===== config.mk =====
export PLATFORM = asap7
export DESIGN_NAME = lif_array
export DESIGN_NICKNAME = d
export VERILOG_FILES = /design/src/rtl/lif_pkg.sv /design/src/rtl/lif_update.sv /design/src/rtl/lif_array.sv
export SDC_FILE = /design/constraint.sdc
export NUM_CORES = 1
export LEC_CHECK = 0
export BUFFER_PORTS_ARGS = -buffer_cell BUFx2_ASAP7_75t_R
export CAP_MARGIN = 20
export CORE_UTILIZATION = 50
export CORNER = BC
export CTS_CLUSTER_SIZE = 12
export DETAILED_ROUTE_END_ITERATION = 8
export GPL_TIMING_DRIVEN = 0
export PLACE_DENSITY = 0.72
export SLEW_MARGIN = 20
export SYNTH_ARGS = -nofsm -noshare
export SYNTH_HDL_FRONTEND = slang
export SYNTH_SLANG_ARGS = --single-unit

===== constraint.sdc =====
# times in ps, capacitances in fF
create_clock -name clk -period 850 [get_ports clk]
set_input_delay 212.5 -clock clk [delete_from_list [all_inputs] [get_ports clk]]
set_output_delay 212.5 -clock clk [all_outputs]
set_load 2 [all_outputs]

===== src/rtl/lif_pkg.sv =====
// lif_pkg: shared defaults and helpers for the LIF neuron array.
//   LIF_N_NEURONS / LIF_WIDTH / LIF_LEAK_W / LIF_REFRAC_CYCLES : default parameters
//   sat_add : clamps a (LIF_WIDTH+1)-bit unsigned sum to LIF_WIDTH bits
package lif_pkg;

    localparam int LIF_N_NEURONS     = 4;
    localparam int LIF_WIDTH         = 8;
    localparam int LIF_LEAK_W        = 3;
    localparam int LIF_REFRAC_CYCLES = 2;

    function automatic logic [LIF_WIDTH-1:0] sat_add(input logic [LIF_WIDTH:0] sum);
        return sum[LIF_WIDTH] ? '1 : sum[LIF_WIDTH-1:0];
    endfunction

endpackage


===== src/rtl/lif_update.sv =====
// lif_update: combinational single-channel leaky integrate-and-fire datapath.
//   v, current      : present potential and input current of the channel
//   threshold       : firing threshold, 0 disables firing
//   leak_shift      : leak = v >> leak_shift, 0 means no leak
//   rc / rc_next    : refractory counter (only with LIF_REFRACTORY_EN)
//   v_next, fire    : next potential and spike decision
// Macro LIF_REFRACTORY_EN adds the refractory counter ports and behaviour.
module lif_update
    import lif_pkg::*;
#(
    parameter int WIDTH  = LIF_WIDTH,
    parameter int LEAK_W = LIF_LEAK_W
`ifdef LIF_REFRACTORY_EN
    ,
    parameter int REFRAC_CYCLES = LIF_REFRAC_CYCLES,
    parameter int RC_W          = $clog2(REFRAC_CYCLES + 1)
`endif
) (
    input  logic [WIDTH-1:0]  v,
    input  logic [WIDTH-1:0]  current,
    input  logic [WIDTH-1:0]  threshold,
    input  logic [LEAK_W-1:0] leak_shift,
`ifdef LIF_REFRACTORY_EN
    input  logic [RC_W-1:0]   rc,
    output logic [RC_W-1:0]   rc_next,
`endif
    output logic [WIDTH-1:0]  v_next,
    output logic              fire
);

    logic [WIDTH-1:0] leak;
    logic [WIDTH:0]   sum;
    logic [WIDTH-1:0] sat;
    logic             fire_raw;

    // v - leak never underflows since leak <= v; shifts of WIDTH or more yield 0.
    always_comb begin
        leak = (leak_shift == '0) ? '0 : (v >> leak_shift);
        sum  = {1'b0, v} - {1'b0, leak} + {1'b0, current};
    end

    if (WIDTH == LIF_WIDTH) begin : g_sat_pkg
        assign sat = sat_add(sum);
    end else begin : g_sat_local
        assign sat = sum[WIDTH] ? '1 : sum[WIDTH-1:0];
    end

    assign fire_raw = (threshold != '0) && (sat >= threshold);

    always_comb begin
`ifdef LIF_REFRACTORY_EN
        if (rc != '0) begin
            v_next  = '0;
            fire    = 1'b0;
            rc_next = rc - 1'b1;
        end else begin
            v_next  = fire_raw ? '0 : sat;
            fire    = fire_raw;
            rc_next = fire_raw ? RC_W'(REFRAC_CYCLES) : '0;
        end
`else
        v_next = fire_raw ? '0 : sat;
        fire   = fire_raw;
`endif
    end

endmodule


===== src/rtl/lif_array.sv =====
// lif_array: time-multiplexed array of leaky integrate-and-fire neurons.
// One shared lif_update datapath serves the channels round-robin, one per enabled cycle.
//   clk, reset_n  : clock, synchronous active-low reset
//   en            : update channel ptr this cycle
//   current       : per-channel current, channel i at [i*WIDTH +: WIDTH]
//   threshold     : shared firing threshold, 0 disables firing
//   leak_shift    : leak = v >> leak_shift, 0 means no leak
//   state_sel     : channel shown on state
//   state         : registered potential of channel state_sel (0 if out of range)
//   spk           : registered one-cycle spike pulse per channel
//   sweep_done    : registered pulse after the last channel is updated
// Macro LIF_REFRACTORY_EN enables per-channel refractory counters.
module lif_array
    import lif_pkg::*;
#(
    parameter int N_NEURONS     = LIF_N_NEURONS,
    parameter int WIDTH         = LIF_WIDTH,
    parameter int LEAK_W        = LIF_LEAK_W,
    parameter int REFRAC_CYCLES = LIF_REFRAC_CYCLES,
    localparam int IDX_W        = $clog2(N_NEURONS)
) (
    input  logic                       clk,
    input  logic                       reset_n,
    input  logic                       en,
    input  logic [N_NEURONS*WIDTH-1:0] current,
    input  logic [WIDTH-1:0]           threshold,
    input  logic [LEAK_W-1:0]          leak_shift,
    input  logic [IDX_W-1:0]           state_sel,
    output logic [WIDTH-1:0]           state,
    output logic [N_NEURONS-1:0]       spk,
    output logic                       sweep_done
);

    if (N_NEURONS < 2 || REFRAC_CYCLES < 1) begin : g_cfg_check
        $error("lif_array: N_NEURONS must be >= 2 and REFRAC_CYCLES >= 1");
    end

    logic [WIDTH-1:0] v [N_NEURONS];
    logic [IDX_W-1:0] ptr;
    logic [WIDTH-1:0] cur_sel;
    logic [WIDTH-1:0] v_next;
    logic             fire;
    logic [WIDTH-1:0] state_mux;
    logic             last_ch;

`ifdef LIF_REFRACTORY_EN
    localparam int RC_W = $clog2(REFRAC_CYCLES + 1);
    logic [RC_W-1:0] rc [N_NEURONS];
    logic [RC_W-1:0] rc_next;
`endif

    assign cur_sel = current[ptr*WIDTH +: WIDTH];
    assign last_ch = (ptr == IDX_W'(N_NEURONS - 1));

    lif_update #(
        .WIDTH         (WIDTH),
        .LEAK_W        (LEAK_W)
`ifdef LIF_REFRACTORY_EN
        ,
        .REFRAC_CYCLES (REFRAC_CYCLES),
        .RC_W          (RC_W)
`endif
    ) u_update (
        .v          (v[ptr]),
        .current    (cur_sel),
        .threshold  (threshold),
        .leak_shift (leak_shift),
`ifdef LIF_REFRACTORY_EN
        .rc         (rc[ptr]),
        .rc_next    (rc_next),
`endif
        .v_next     (v_next),
        .fire       (fire)
    );

    always_comb begin
        state_mux = '0;
        if (int'(state_sel) < N_NEURONS) begin
            state_mux = v[state_sel];
        end
    end

    always_ff @(posedge clk) begin
        if (!reset_n) begin
            ptr        <= '0;
            state      <= '0;
            spk        <= '0;
            sweep_done <= '0;
            for (int unsigned i = 0; i < N_NEURONS; i++) begin
                v[i] <= '0;
`ifdef LIF_REFRACTORY_EN
                rc[i] <= '0;
`endif
            end
        end else begin
            state      <= state_mux;
            spk        <= '0;
            sweep_done <= 1'b0;
            if (en) begin
                v[ptr] <= v_next;
`ifdef LIF_REFRACTORY_EN
                rc[ptr] <= rc_next;
`endif
                spk[ptr]   <= fire;
                sweep_done <= last_ch;
                // Explicit wrap so non-power-of-2 channel counts stay in range.
                ptr <= last_ch ? '0 : ptr + 1'b1;
            end
        end
    end

endmodule


# Word-level counts from Yosys, hierarchy flattened
# Memories as Yosys holds them, arrays and structs flattened. A register that Yosys moved wholly into a read port is not among the register bits.
# Index checks and enable logic that the tools add are counted.
[op_classes]
n_addsub = 3
div_mod_pow = 0
n_bitwise = 1
n_lt_le_gt_ge = 3
n_reduce_logical = 7
eq_ne = 1
shifts = 2
muxes = 15
multipliers = 0
[op_table]
columns = ["op", "n"]
rows = [
  ["2-to-1 mux 8 bit", 4],
  ["indexed part select 32 x 6 -> 8 bit", 1],
  ["adder 9 x 8 -> 9 bit", 1],
  ["subtractor 8 x 8 -> 9 bit", 1],
  [">= comparator 8 bit", 1],
  ["2-to-1 mux 2 bit", 4],
  ["nonzero test 8 bit", 1],
  ["OR reduction 8 bit", 1],
  [">> shifter 8 x 3 -> 8 bit", 1],
  ["2-to-1 mux 1 bit", 6],
  ["AND 4 bit", 1],
  ["zero test 3 bit", 1],
  ["less-than comparator 2 x 3 -> 1 bit (second input constant)", 1],
  ["adder 2 x 1 -> 2 bit (second input constant)", 1],
  ["demux 1 bit (select 2 bit)", 1],
  ["== test 2 bit (second input constant)", 1],
  [">= comparator 2 x 1 -> 1 bit (second input constant)", 1],
  ["logical AND 1 bit", 2],
  ["AND reduction 2 bit", 1],
  ["zero test 1 bit", 1],
]
[totals]
memories = 1
wordCells = 36
output_inout_bits = 13
ramBits = 32
input_bits = 48
rom_bits = 0
latch_bits = 0
reg_bits = 7
[memory_table]
columns = ["name", "words", "word_bits", "read_ports", "rd_ports_with_merged_regs", "wr", "line", "source"]
rows = [
  ["v", 4, 8, 2, 2, 4, "lif_array.sv:38", "logic [WIDTH-1:0] v [N_NEURONS];"],
]

# Logic depth before layout (Yosys ltp)
# Gate-level depths: netlist of the first run.
[logic_depth]
depth_word = 9
depth_mapped = 24
ltp_nobuf = 21

# Modules after synthesis
# From an unflattened synthesis of the first run, not the netlist that was laid out.
[hier_totals]
hier_cells = 489
hier_area_um2 = 56.381
[modules_own_cells]
columns = ["mod", "area_each_um2", "instances", "cells_each"]
rows = [
  ["lif_array", 39.453, 1, 341],
  ["lif_update", 16.927, 1, 148],
]

# Least setup slack after synthesis of the first run
# OpenSTA, ideal clock, no wires.
[synth_timing]
kind = "input to register"
startpoint = "in leak_shift[0]"
endpoint = "mem v[0][4] (netlist bit)"
path_slack_ps = 167.5
t_arrival_ps = 667.4
cell_stages = 20
setup_time_ps = 15.1
path_cell_list = "BUFx2 -> OR2x2 -> OA21x2 -> AO221x1 -> OA21x2 -> FAx1 -> FAx1 -> INVx1 -> FAx1 -> INVx1 -> OA211x2 -> AO221x1 -> OR4x1 -> OA31x2 -> AND2x2 -> MAJx2 -> NAND2x1 -> BUFx2 -> AND3x1 -> AO22x2"
[synth_rtl]
columns = ["item", "line", "source"]
rows = [
  ["start: declaration", "lif_array.sv:27", "input logic [LEAK_W-1:0] leak_shift,"],
  ["end: declaration", "lif_array.sv:38", ""],
]

==> insert_results.sql, run 1 <==
INSERT INTO impl_metrics (metric_group, metric, value, unit) VALUES
('clocking', 'h_tree_depth', '2', ''),
('die', 'die_area', '172', 'sq um'),
('clocking', 'clk_pin_slew', '20', 'ps'),
('timing', 'grt_setup_unrepaired', 'false', ''),
('finish', 'layout_nets', '656', ''),
('run', 'cap_violations', '0', ''),
('timing', 'finalClockSkew', '3.36', 'ps'),
('drt', 'routed_wire_per_std_cell', '2.13', 'um'),
('power_and_ir_drop', 'internal_power', '0.384', 'mW'),
('power_and_ir_drop', 'power.ir.vdd_worst', '2910', 'uV'),
('synthesis', 'synthMostInstantiatedCell', 'INVx1', ''),
('timing', 'final.min_clock_period', '689', 'ps'),
('finish', 'postLayoutCellArea', '69.5', 'sq um'),
('worst_setup_path', 'criticalPathCategory', 'input port to register', ''),
('power_and_ir_drop', 'totalPowerFinal', '0.698', 'mW'),
('power_and_ir_drop', 'p_sw', '0.314', 'mW'),
('timing', 'report.final.slew_viol_count', '0', ''),
('worst_setup_path', 'startpoint_types', 'input port', ''),
('grt', 'grt_pass1_vias', '4707', ''),
('synthesis', 'yosysUniqueCellTypes', '38', ''),
('worst_setup_path', 'required_worst_endpoint', '886', 'ps'),
('drt', 'drt_iter0_markers', '105', ''),
('die', 'rows', '40', ''),
('synthesis', 'synth_nets', '590', ''),
('power_and_ir_drop', 'power.share.clock', '0.081', ''),
('finish', 'flow.area_growth_from_synthesis', '12.3', '%'),
('power_and_ir_drop', 'switching_share', '0.450', ''),
('synthesis', 'syn_inst', '534', ''),
('clocking', 'clkSinkCount', '49', ''),
('timing', 'timing.setup.tns', '0', 'ps'),
('placement', 'finalWeightedCongestion', '0.593', ''),
('synthesis', 'synth_area_leader_cell', 'DFFHQNx1', ''),
('outcome', 'run_status', 'completed', ''),
('grt', 'grt_first_pass_wirelength', '2280', 'um'),
('timing', 'timing.final.setup_violations', '0', ''),
('synthesis', 'syn_avg_cell_area', '0.116', 'sq um'),
('finish', 'final_cells', '681', ''),
('synthesis', 'top_cells_by_area_in_the_synthesized_netlist', 'DFFHQNx1, OA211x2, NAND2x1', ''),
('timing', 'slew-limit-headroom', '0.654', ''),
('drt', 'drc_errors', '0', ''),
('clocking', 'clockBufferDepth', '2', ''),
('clocking', 'clock_tree_from_tritoncts', 'done', ''),
('grt', 'global_route.overflow_total', '0', ''),
('synthesis', 'synth_flop_cell', 'DFFHQNx1', ''),
('die', 'floorplan.die.width', '13.1', 'um'),
('grt', 'grt_max_degree', '15', ''),
('worst_setup_path', 'worst-path-buf-inv', '5', ''),
('worst_setup_path', 'crit_fanout', '10', ''),
('timing', 'timing.hold.ws', '47.1', 'ps'),
('grt', 'grt.total_usage', '0.100', ''),
('clocking', 'post_cts_resized', '0', ''),
('timing', 'maxClockFrequency', '1450', 'MHz'),
('clocking', 'insertion_delay', '44', 'ps'),
('timing', 'final_hold_viol_count', '0', ''),
('die', 'io_pins', '61', ''),
('synthesis', 'seq_area_frac_synth', '0.231', ''),
('power_and_ir_drop', 'sequentialPowerShare', '0.198', ''),
('timing', 'layout_worst_path_cycle_share', '0.810', ''),
('clocking', 'numCtsBuffers', '5', ''),
('clocking', 'post-cts-setup-buffer-count', '0', ''),
('worst_setup_path', 'worst-endpoint-arrival', '725', 'ps'),
('drt', 'finalWirelength', '1450', 'um'),
('power_and_ir_drop', 'comb_power_share', '0.722', ''),
('worst_setup_path', 'reg2reg_slack', '219', 'ps'),
('synthesis', 'ys.warnings.count', '1', ''),
('die', 'design.core.area', '120', 'sq um'),
('synthesis', 'post_synth_most_frequent_cells', 'INVx1, NAND2x1, DFFHQNx1', ''),
('drt', 'antenna_left', '0', ''),
('die', 'initial_core_util', '0.518', ''),
('finish', 'fillerInstances', '655', ''),
('power_and_ir_drop', 'pwr_density_cell', '10000', 'nW/um^2');
registers in the layout, indices dropped and copies added (netlist names), named ones only:
register and flops:
spk 4, sweep_done 1, state 8, ptr 2, v 32
power groups by stage:
stage | combinational, mW | clock [mW] | sequential (mW)
2_1_floorplan | 0.440 | 0 | 0.140
3_3_place_gp | 0.495 | 0 | 0.142
3_5_place_dp | 0.498 | 0 | 0.142
4_1_cts | 0.500 | 0.0563 | 0.138
5_1_grt | 0.521 | 0.0583 | 0.139
6_report | 0.504 | 0.0563 | 0.138
logic make-up after synthesis:
| logic type | count (synthesis) | synth area share |
|---|---|---|
| flops | 49 | 0.231 |
| buf+inv | 100 | 0.0905 |
| xor+xnor | 9 | 0.0233 |
| fa+ha+maj | 14 | 0.0391 |
| compound gates | 176 | 0.347 |
| simple gates | 186 | 0.269 |
worst paths after layout:
kind	end	cells after the start
setup / recovery	v[0][5]	21
hold / removal	v[0][7]	2
setup reg to reg	v[0][5]	24
hold reg to reg	v[0][7]	2
layout by cell type, fill, tap and decap left out, drive strengths merged, types with 5 or more instances in the layout:
cell and instances:
BUF 97, FA 8, AND3 43, AOI21 6, OR2 16, OR3 6
AO22 9, NAND2 50, XNOR2 5, NOR2 14, INV 70, OA31 5
AND4 8, OAI21 7, AO21 46, OA21 29, DFFHQN 49, AO221 5
AND2 39, MAJ 6, AO32 10, AO211 11, OA211 38
area by class of cell:
class | count | area, sq um | share of cell area
well taps | 80 | 2.33 | 0.0336
multi-input cells | 385 | 42.0 | 0.604
plain buffers | 30 | 2.49 | 0.0359
flip-flops and latches | 49 | 14.3 | 0.206
clock buffers | 8 | 0.977 | 0.0141
inverters | 70 | 3.11 | 0.0447
repair buffers | 59 | 4.30 | 0.0619
tightest hold or removal path: cells and delay by family (launching register included):
family / cells / cell delay (ps)
compound gates: 1 / 14
buf+inv: 1 / 8
flops: 1 / 39
per-layer routing:
metal	track usage	vias to the layer above	wire (um)
M4	0.0258	35	153
M7	0	-	0
M5	0.0149	0	26
M6	0	0	0
M2	0.236	2773	559
M3	0.207	351	711
M1	-	1993	-
metrics by stage:
| step | util | worst slack [ps] |
|---|---|---|
| final | 0.581 | 161 |
| after global routing | 0.581 | 144 |
| after CTS | 0.581 | 163 |
| after detailed placement | 0.573 | 114 |
| after global placement | 0.573 | 116 |
| after floorplan | - | 168 |
Note: power is estimated with default switching activity, not from simulation.
==> run 2: changes to the inputs <==
==> constraint.sdc (replaced) <==
# times in ps, capacitances in fF
create_clock -name clk -period 640 [get_ports clk]
set_input_delay 160 -clock clk [delete_from_list [all_inputs] [get_ports clk]]
set_output_delay 160 -clock clk [all_outputs]
set_load 2 [all_outputs]
==> insert_results.sql, run 2 (synthesis gave the netlist of run 1 again) <==
INSERT INTO impl_metrics (metric_group, metric, value, unit) VALUES
('finish', 'finish.utilization', '0.582', ''),
('timing', 'timing.hold.ws', '47.5', 'ps'),
('finish', 'top_register', 'v', ''),
('power_and_ir_drop', 'p_leak', '46.1', 'nW'),
('finish', 'flip_flop_count_of_the_largest_register_after_layout', '32', ''),
('clocking', 'numCtsBuffers', '5', ''),
('worst_setup_path', 'required_worst_endpoint', '676', 'ps'),
('die', 'floorplan.die.width', '13.1', 'um'),
('timing', 'timing.final.setup_violations', '0', ''),
('grt', 'global_route.overflow_total', '0', ''),
('die', 'io_pins', '61', ''),
('hold_path', 'min_delay_path_depth', '2', ''),
('worst_setup_path', 'reg2reg_slack', '23', 'ps'),
('worst_setup_path', 'startpoint_types', 'input port', ''),
('finish', 'reg_top3', 'v (32), state (8), spk (4)', ''),
('timing', 'timing.setup.tns', '0', 'ps'),
('drt', 'antenna_left', '0', ''),
('placement', 'post_dp_cell_area', '68.5', 'sq um'),
('timing', 'tightest_pin_transition', '111', 'ps'),
('placement', 'portBuffers', '59', ''),
('finish', 'fillerInstances', '656', ''),
('timing', 'worst_slack', '22.7', 'ps'),
('worst_setup_path', 'worstReg2RegEnd', 'v[0][5]', ''),
('grt', 'grt_first_pass_wirelength', '2280', 'um'),
('clocking', 'post_cts_resized', '0', ''),
('hold_path', 'min-delay-path-class', 'register to register', ''),
('worst_setup_path', 'timing.critical_path.to_type', 'register', ''),
('worst_setup_path', 'criticalPathCategory', 'input port to register', ''),
('die', 'design.core.area', '120', 'sq um'),
('timing', 'final_hold_viol_count', '0', ''),
('clocking', 'clock-root-buffer', 'BUFx4', ''),
('clocking', 'clkSinkCount', '49', ''),
('run', 'cap_violations', '0', ''),
('timing', 'layout_worst_path_cycle_share', '0.964', ''),
('finish', 'n_diodes', '0', ''),
('die', 'initial_core_util', '0.518', ''),
('finish', 'mostFrequentLayoutCells', 'BUFx2, INVx1, NAND2x1, DFFHQNx1, AO21x1', ''),
('timing', 'final.min_clock_period', '617', 'ps'),
('placement', 'finalWeightedCongestion', '0.593', ''),
('drt', 'total_number_of_vias', '5137', ''),
('clocking', 'h_tree_depth', '2', ''),
('drt', 'drc_errors', '0', ''),
('timing', 'slew-limit-headroom', '0.654', ''),
('grt', 'grt_pass1_vias', '4707', ''),
('timing', 'report.final.slew_viol_count', '0', ''),
('timing', 'grt_setup_unrepaired', 'false', ''),
('timing', 'finalClockSkew', '3.22', 'ps'),
('finish', 'flow.area_growth_from_synthesis', '12.4', '%'),
('grt', 'grt.total_usage', '0.100', ''),
('clocking', 'clockBufferDepth', '2', ''),
('finish', 'postLayoutCellArea', '69.6', 'sq um'),
('finish', 'most_common_cell_after_layout_fill_and_taps_aside', 'BUFx2', ''),
('worst_setup_path', 'crit_fanout', '10', ''),
('hold_path', 'worstHoldStart', 'v[0][7]', ''),
('hold_path', 'worst_hold_path.endpoint', 'v[0][7]', ''),
('die', 'floorplan.die.height', '13.1', 'um'),
('drt', 'detailedRoute.firstPassIterationCount', '6', ''),
('placement', 'dp_hpwl', '1160', 'um'),
('worst_setup_path', 'worst-endpoint-arrival', '653', 'ps'),
('drt', 'drt_iter0_markers', '123', ''),
('clocking', 'clock_tree_from_tritoncts', 'done', ''),
('die', 'rows', '40', ''),
('drt', 'routed_wire_per_std_cell', '2.13', 'um'),
('placement', 'preCtsSetupSlack', '-43.5', 'ps'),
('clocking', 'insertion_delay', '44', 'ps'),
('finish', 'drive_gt1_frac', '0.435', ''),
('grt', 'grt_max_degree', '15', ''),
('finish', 'layout_nets', '657', ''),
('power_and_ir_drop', 'power.ir.vdd_worst', '3860', 'uV'),
('die', 'die_area', '172', 'sq um'),
('outcome', 'run_status', 'completed', ''),
('drt', 'viasPerCell', '7.53', ''),
('worst_setup_path', 'worst_r2r_path_depth', '24', ''),
('power_and_ir_drop', 'pwr_density_cell', '13400', 'nW/um^2'),
('clocking', 'clk_pin_slew', '20', 'ps'),
('timing', 'maxClockFrequency', '1620', 'MHz'),
('drt', 'finalWirelength', '1450', 'um');
==> run 2: cell count changes in the layout (fill, tap and decap cells not counted), sizes merged <==
cell and delta:
BUF +1
==> run 2: power by group <==
group	internal [mW]	leakage (nW)	total, mW	switching (mW)
sequential	0.164	8.02	0.183	0.0190
combinational	0.311	37.3	0.672	0.361
clock	0.0369	0.783	0.0750	0.0381
==> run 2: final cells by class <==
cell class              instances  area (sq um)  share of cell area
plain buffers                  30          2.49              0.0358
well taps                      80          2.33              0.0335
repair buffers                 60          4.39              0.0631
multi-input cells             385          42.0               0.604
clock buffers                   8         0.977              0.0140
inverters                      70          3.11              0.0446
flip-flops and latches         49          14.3               0.205
==> run 2: stage by stage <==
step                power [mW]  std cells
floorplan                0.770        534
global placement         0.845        673
detailed placement       0.850        673
CTS                      0.923        681
global route             0.956        682
finish                   0.931        682
==> run 2: repair_timing <==
action | CTS | global route
setup buffers | 0 | 1
setup endpoints to repair | 0 | 27
hold buffers | 0 | 0
endpoints found under the hold margin | 0 | 0
==> run 2: critical path: stages <==
cell	delay (ps)
BUFx2	11
BUFx2	24
OR2x2	20
OA21x2	15
AO221x1	20
OA21x2	19
FAx1	58
FAx1	34
INVx1	14
FAx1	18
INVx1	13
OA211x2	31
AO221x1	24
OR4x1	25
OA31x2	25
AND2x2	21
MAJx2	26
NAND2x1	23
BUFx2	30
AND3x1	21
AO22x2	15
==> run 2: worst max path at each step <==
stage	endpoint	slack (ps)	depth (start not counted)	startpoint
after CTS	v[1][2]	6	21	leak_shift[0]
final	v[0][5]	23	21	leak_shift[0]
after global placement	v[0][4]	-42	21	leak_shift[0]
after detailed placement	v[1][2]	-43	21	leak_shift[0]
after global routing	v[1][2]	2	24	register
after floorplan	v[0][4]	10	20	leak_shift[0]
==> run 2: per-layer routing <==
metal,global-route usage,up-vias,wire [um]
M1,-,1995,-
M2,0.236,2772,551
M3,0.207,340,719
M4,0.0258,30,158
M5,0.0149,0,24
M6,0,0,0
M7,0,-,0
==> run 3: changes to the inputs <==
--- a/config.mk
+++ b/config.mk
@@ -7,12 +7,14 @@
 export LEC_CHECK = 0
 export BUFFER_PORTS_ARGS = -buffer_cell BUFx2_ASAP7_75t_R
 export CAP_MARGIN = 20
-export CORE_UTILIZATION = 50
+export CELL_PAD_IN_SITES_DETAIL_PLACEMENT = 1
+export CELL_PAD_IN_SITES_GLOBAL_PLACEMENT = 2
+export CORE_UTILIZATION = 37
 export CORNER = BC
 export CTS_CLUSTER_SIZE = 12
 export DETAILED_ROUTE_END_ITERATION = 8
 export GPL_TIMING_DRIVEN = 0
-export PLACE_DENSITY = 0.72
+export PLACE_DENSITY_LB_ADDON = 0.1
 export SLEW_MARGIN = 20
 export SYNTH_ARGS = -nofsm -noshare
 export SYNTH_HDL_FRONTEND = slang
==> insert_results.sql, run 3 (synthesis gave the netlist of run 1 again) <==
INSERT INTO impl_metrics (metric_group, metric, value, unit) VALUES
('outcome', 'run_status', 'completed', ''),
('die', 'io_pins', '61', ''),
('timing', 'final.min_clock_period', '619', 'ps'),
('worst_setup_path', 'crit_fanout', '10', ''),
('die', 'rows', '47', ''),
('timing', 'report.final.slew_viol_count', '0', ''),
('timing', 'timing.final.setup_violations', '0', ''),
('clocking', 'insertion_delay', '44', 'ps'),
('die', 'die_area', '223', 'sq um'),
('hold_path', 'worstHoldStart', 'v[0][7]', ''),
('drt', 'detail_route.wirelength.m2', '715', 'um'),
('die', 'floorplan.die.height', '14.9', 'um'),
('timing', 'final_hold_viol_count', '0', ''),
('clocking', 'clkSinkCount', '49', ''),
('finish', 'flip_flop_count_of_the_largest_register_after_layout', '32', ''),
('finish', 'reg_top3', 'v (32), state (8), spk (4)', ''),
('finish', 'mostFrequentLayoutCells', 'BUFx2, INVx1, NAND2x1, DFFHQNx1, AO21x1', ''),
('finish', 'flow.area_growth_from_synthesis', '13.1', '%'),
('drt', 'route.m3.wl', '773', 'um'),
('drt', 'viasPerCell', '7.09', ''),
('worst_setup_path', 'timing.critical_path.to_type', 'register', ''),
('timing', 'finalClockSkew', '3.11', 'ps'),
('timing', 'tightest_pin_transition', '106', 'ps'),
('die', 'initial_core_util', '0.379', ''),
('timing', 'maxClockFrequency', '1610', 'MHz'),
('die', 'floorplan.die.width', '14.9', 'um'),
('run', 'cap_violations', '0', ''),
('clocking', 'cts.hold.buffers_added', '0', ''),
('clocking', 'numCtsBuffers', '5', ''),
('finish', 'n_diodes', '0', ''),
('finish', 'fillerInstances', '1125', ''),
('grt', 'grt.total_usage', '0.0880', ''),
('timing', 'timing.setup.tns', '0', 'ps'),
('clocking', 'post_cts_resized', '0', ''),
('power_and_ir_drop', 'pwr_density_cell', '13300', 'nW/um^2'),
('clocking', 'clock_tree_from_tritoncts', 'done', ''),
('worst_setup_path', 'criticalPathCategory', 'input port to register', ''),
('timing', 'grt_setup_unrepaired', 'false', ''),
('drt', 'drt_iter0_markers', '78', ''),
('drt', 'finalWirelength', '1630', 'um'),
('die', 'design.core.area', '163', 'sq um'),
('worst_setup_path', 'required_worst_endpoint', '676', 'ps'),
('power_and_ir_drop', 'power.ir.vdd_worst', '2650', 'uV'),
('worst_setup_path', 'worst-endpoint-arrival', '655', 'ps'),
('finish', 'drive_gt1_frac', '0.438', ''),
('drt', 'm4WireLength', '106', 'um'),
('worst_setup_path', 'worstReg2RegEnd', 'v[0][4]', ''),
('grt', 'global_route.overflow_total', '0', ''),
('timing', 'slew-limit-headroom', '0.669', ''),
('drt', 'detailedRoute.firstPassIterationCount', '6', ''),
('worst_setup_path', 'reg2reg_slack', '24', 'ps'),
('worst_setup_path', 'worst_r2r_path_depth', '25', ''),
('power_and_ir_drop', 'p_leak', '46.0', 'nW'),
('drt', 'antenna_left', '0', ''),
('clocking', 'clk_pin_slew', '20', 'ps'),
('finish', 'layout_nets', '660', ''),
('hold_path', 'min-delay-path-class', 'register to register', ''),
('drt', 'drc_errors', '0', ''),
('placement', 'portBuffers', '59', ''),
('drt', 'routed_wire_per_std_cell', '2.33', 'um'),
('grt', 'grt_first_pass_wirelength', '2510', 'um'),
('placement', 'dp_hpwl', '1360', 'um'),
('worst_setup_path', 'startpoint_types', 'input port', ''),
('finish', 'finish.utilization', '0.429', ''),
('clocking', 'clockBufferDepth', '2', ''),
('finish', 'top_register', 'v', ''),
('timing', 'layout_worst_path_cycle_share', '0.968', ''),
('finish', 'most_common_cell_after_layout_fill_and_taps_aside', 'BUFx2', ''),
('grt', 'grt_max_degree', '14', ''),
('clocking', 'clock-root-buffer', 'BUFx4', ''),
('placement', 'finalWeightedCongestion', '0.554', ''),
('clocking', 'h_tree_depth', '2', ''),
('grt', 'grt_pass1_vias', '4849', ''),
('hold_path', 'min_delay_path_depth', '2', ''),
('hold_path', 'worst_hold_path.endpoint', 'v[0][7]', ''),
('drt', 'total_number_of_vias', '4956', '');
-- run 3: how the worst max path moves through the flow --
stage	from	depth (start not counted)	slack, ps	to
after global placement	leak_shift[0]	21	-48	v[0][4]
after detailed placement	leak_shift[0]	21	-51	v[0][4]
final	leak_shift[0]	22	21	v[0][4]
after floorplan	leak_shift[0]	20	10	v[0][4]
after CTS	leak_shift[0]	22	21	v[0][4]
after global routing	register	25	4	v[0][4]
-- run 3: critical path: stages --
cell	delay [ps]
BUFx2	12
BUFx2	23
OR2x2	20
OA21x2	12
AO221x1	22
OA21x2	15
FAx1	46
BUFx3	19
FAx1	24
INVx1	14
FAx1	18
INVx1	13
OA211x2	31
AO221x1	25
OR4x1	26
OA31x2	25
AND2x2	22
MAJx2	26
NAND2x1	25
BUFx2	31
AND3x1	22
AO22x2	16
-- run 3: per-stage QoR --
| step | instances | instance area (sq um) | hold slack, ps | total power [mW] | setup WS, ps |
|---|---|---|---|---|---|
| 2_1_floorplan | 534 | 61.9 | 44.9 | 0.770 | 10.0 |
| 3_3_place_gp | 687 | 68.9 | 49.0 | 0.861 | -48.2 |
| 3_5_place_dp | 687 | 68.9 | 49.1 | 0.865 | -50.7 |
| 4_1_cts | 697 | 69.8 | 49.7 | 0.931 | 21.2 |
| 5_1_grt | 699 | 70.0 | 52.8 | 0.969 | 4.45 |
| 6_report | 699 | 70.0 | 49.3 | 0.931 | 20.7 |
-- run 3: final cells by class --
cell class / count / area [sq um] / share of cell area
clock buffer: 8 / 0.729 / 0.0104
multi-input combinational: 385 / 42.0 / 0.600
inverter: 70 / 3.11 / 0.0444
buffer: 30 / 2.49 / 0.0356
sequential: 49 / 14.3 / 0.204
timing repair buffer: 63 / 4.65 / 0.0664
tap: 94 / 2.74 / 0.0392
-- run 3: where the power goes --
part | leakage, nW | internal (mW) | switching [mW]
logic | 37.5 | 0.315 | 0.369
registers | 8.02 | 0.164 | 0.0206
clock network | 0.511 | 0.0249 | 0.0369
total | 46.0 | 0.504 | 0.427
-- run 3: timing repair --
action                                 4_1_cts  5_1_grt
pin swaps                                    1        1
setup buffers                                2        2
endpoints found under the hold margin        0        0
setup endpoints to repair                    3        3
-- run 3: routing by layer --
metal  part of all wire  track usage
M7                    0            0
M6                    0            0
M5                0.019       0.0133
M4                0.065       0.0218
M3                 0.48        0.175
M2                 0.44        0.215
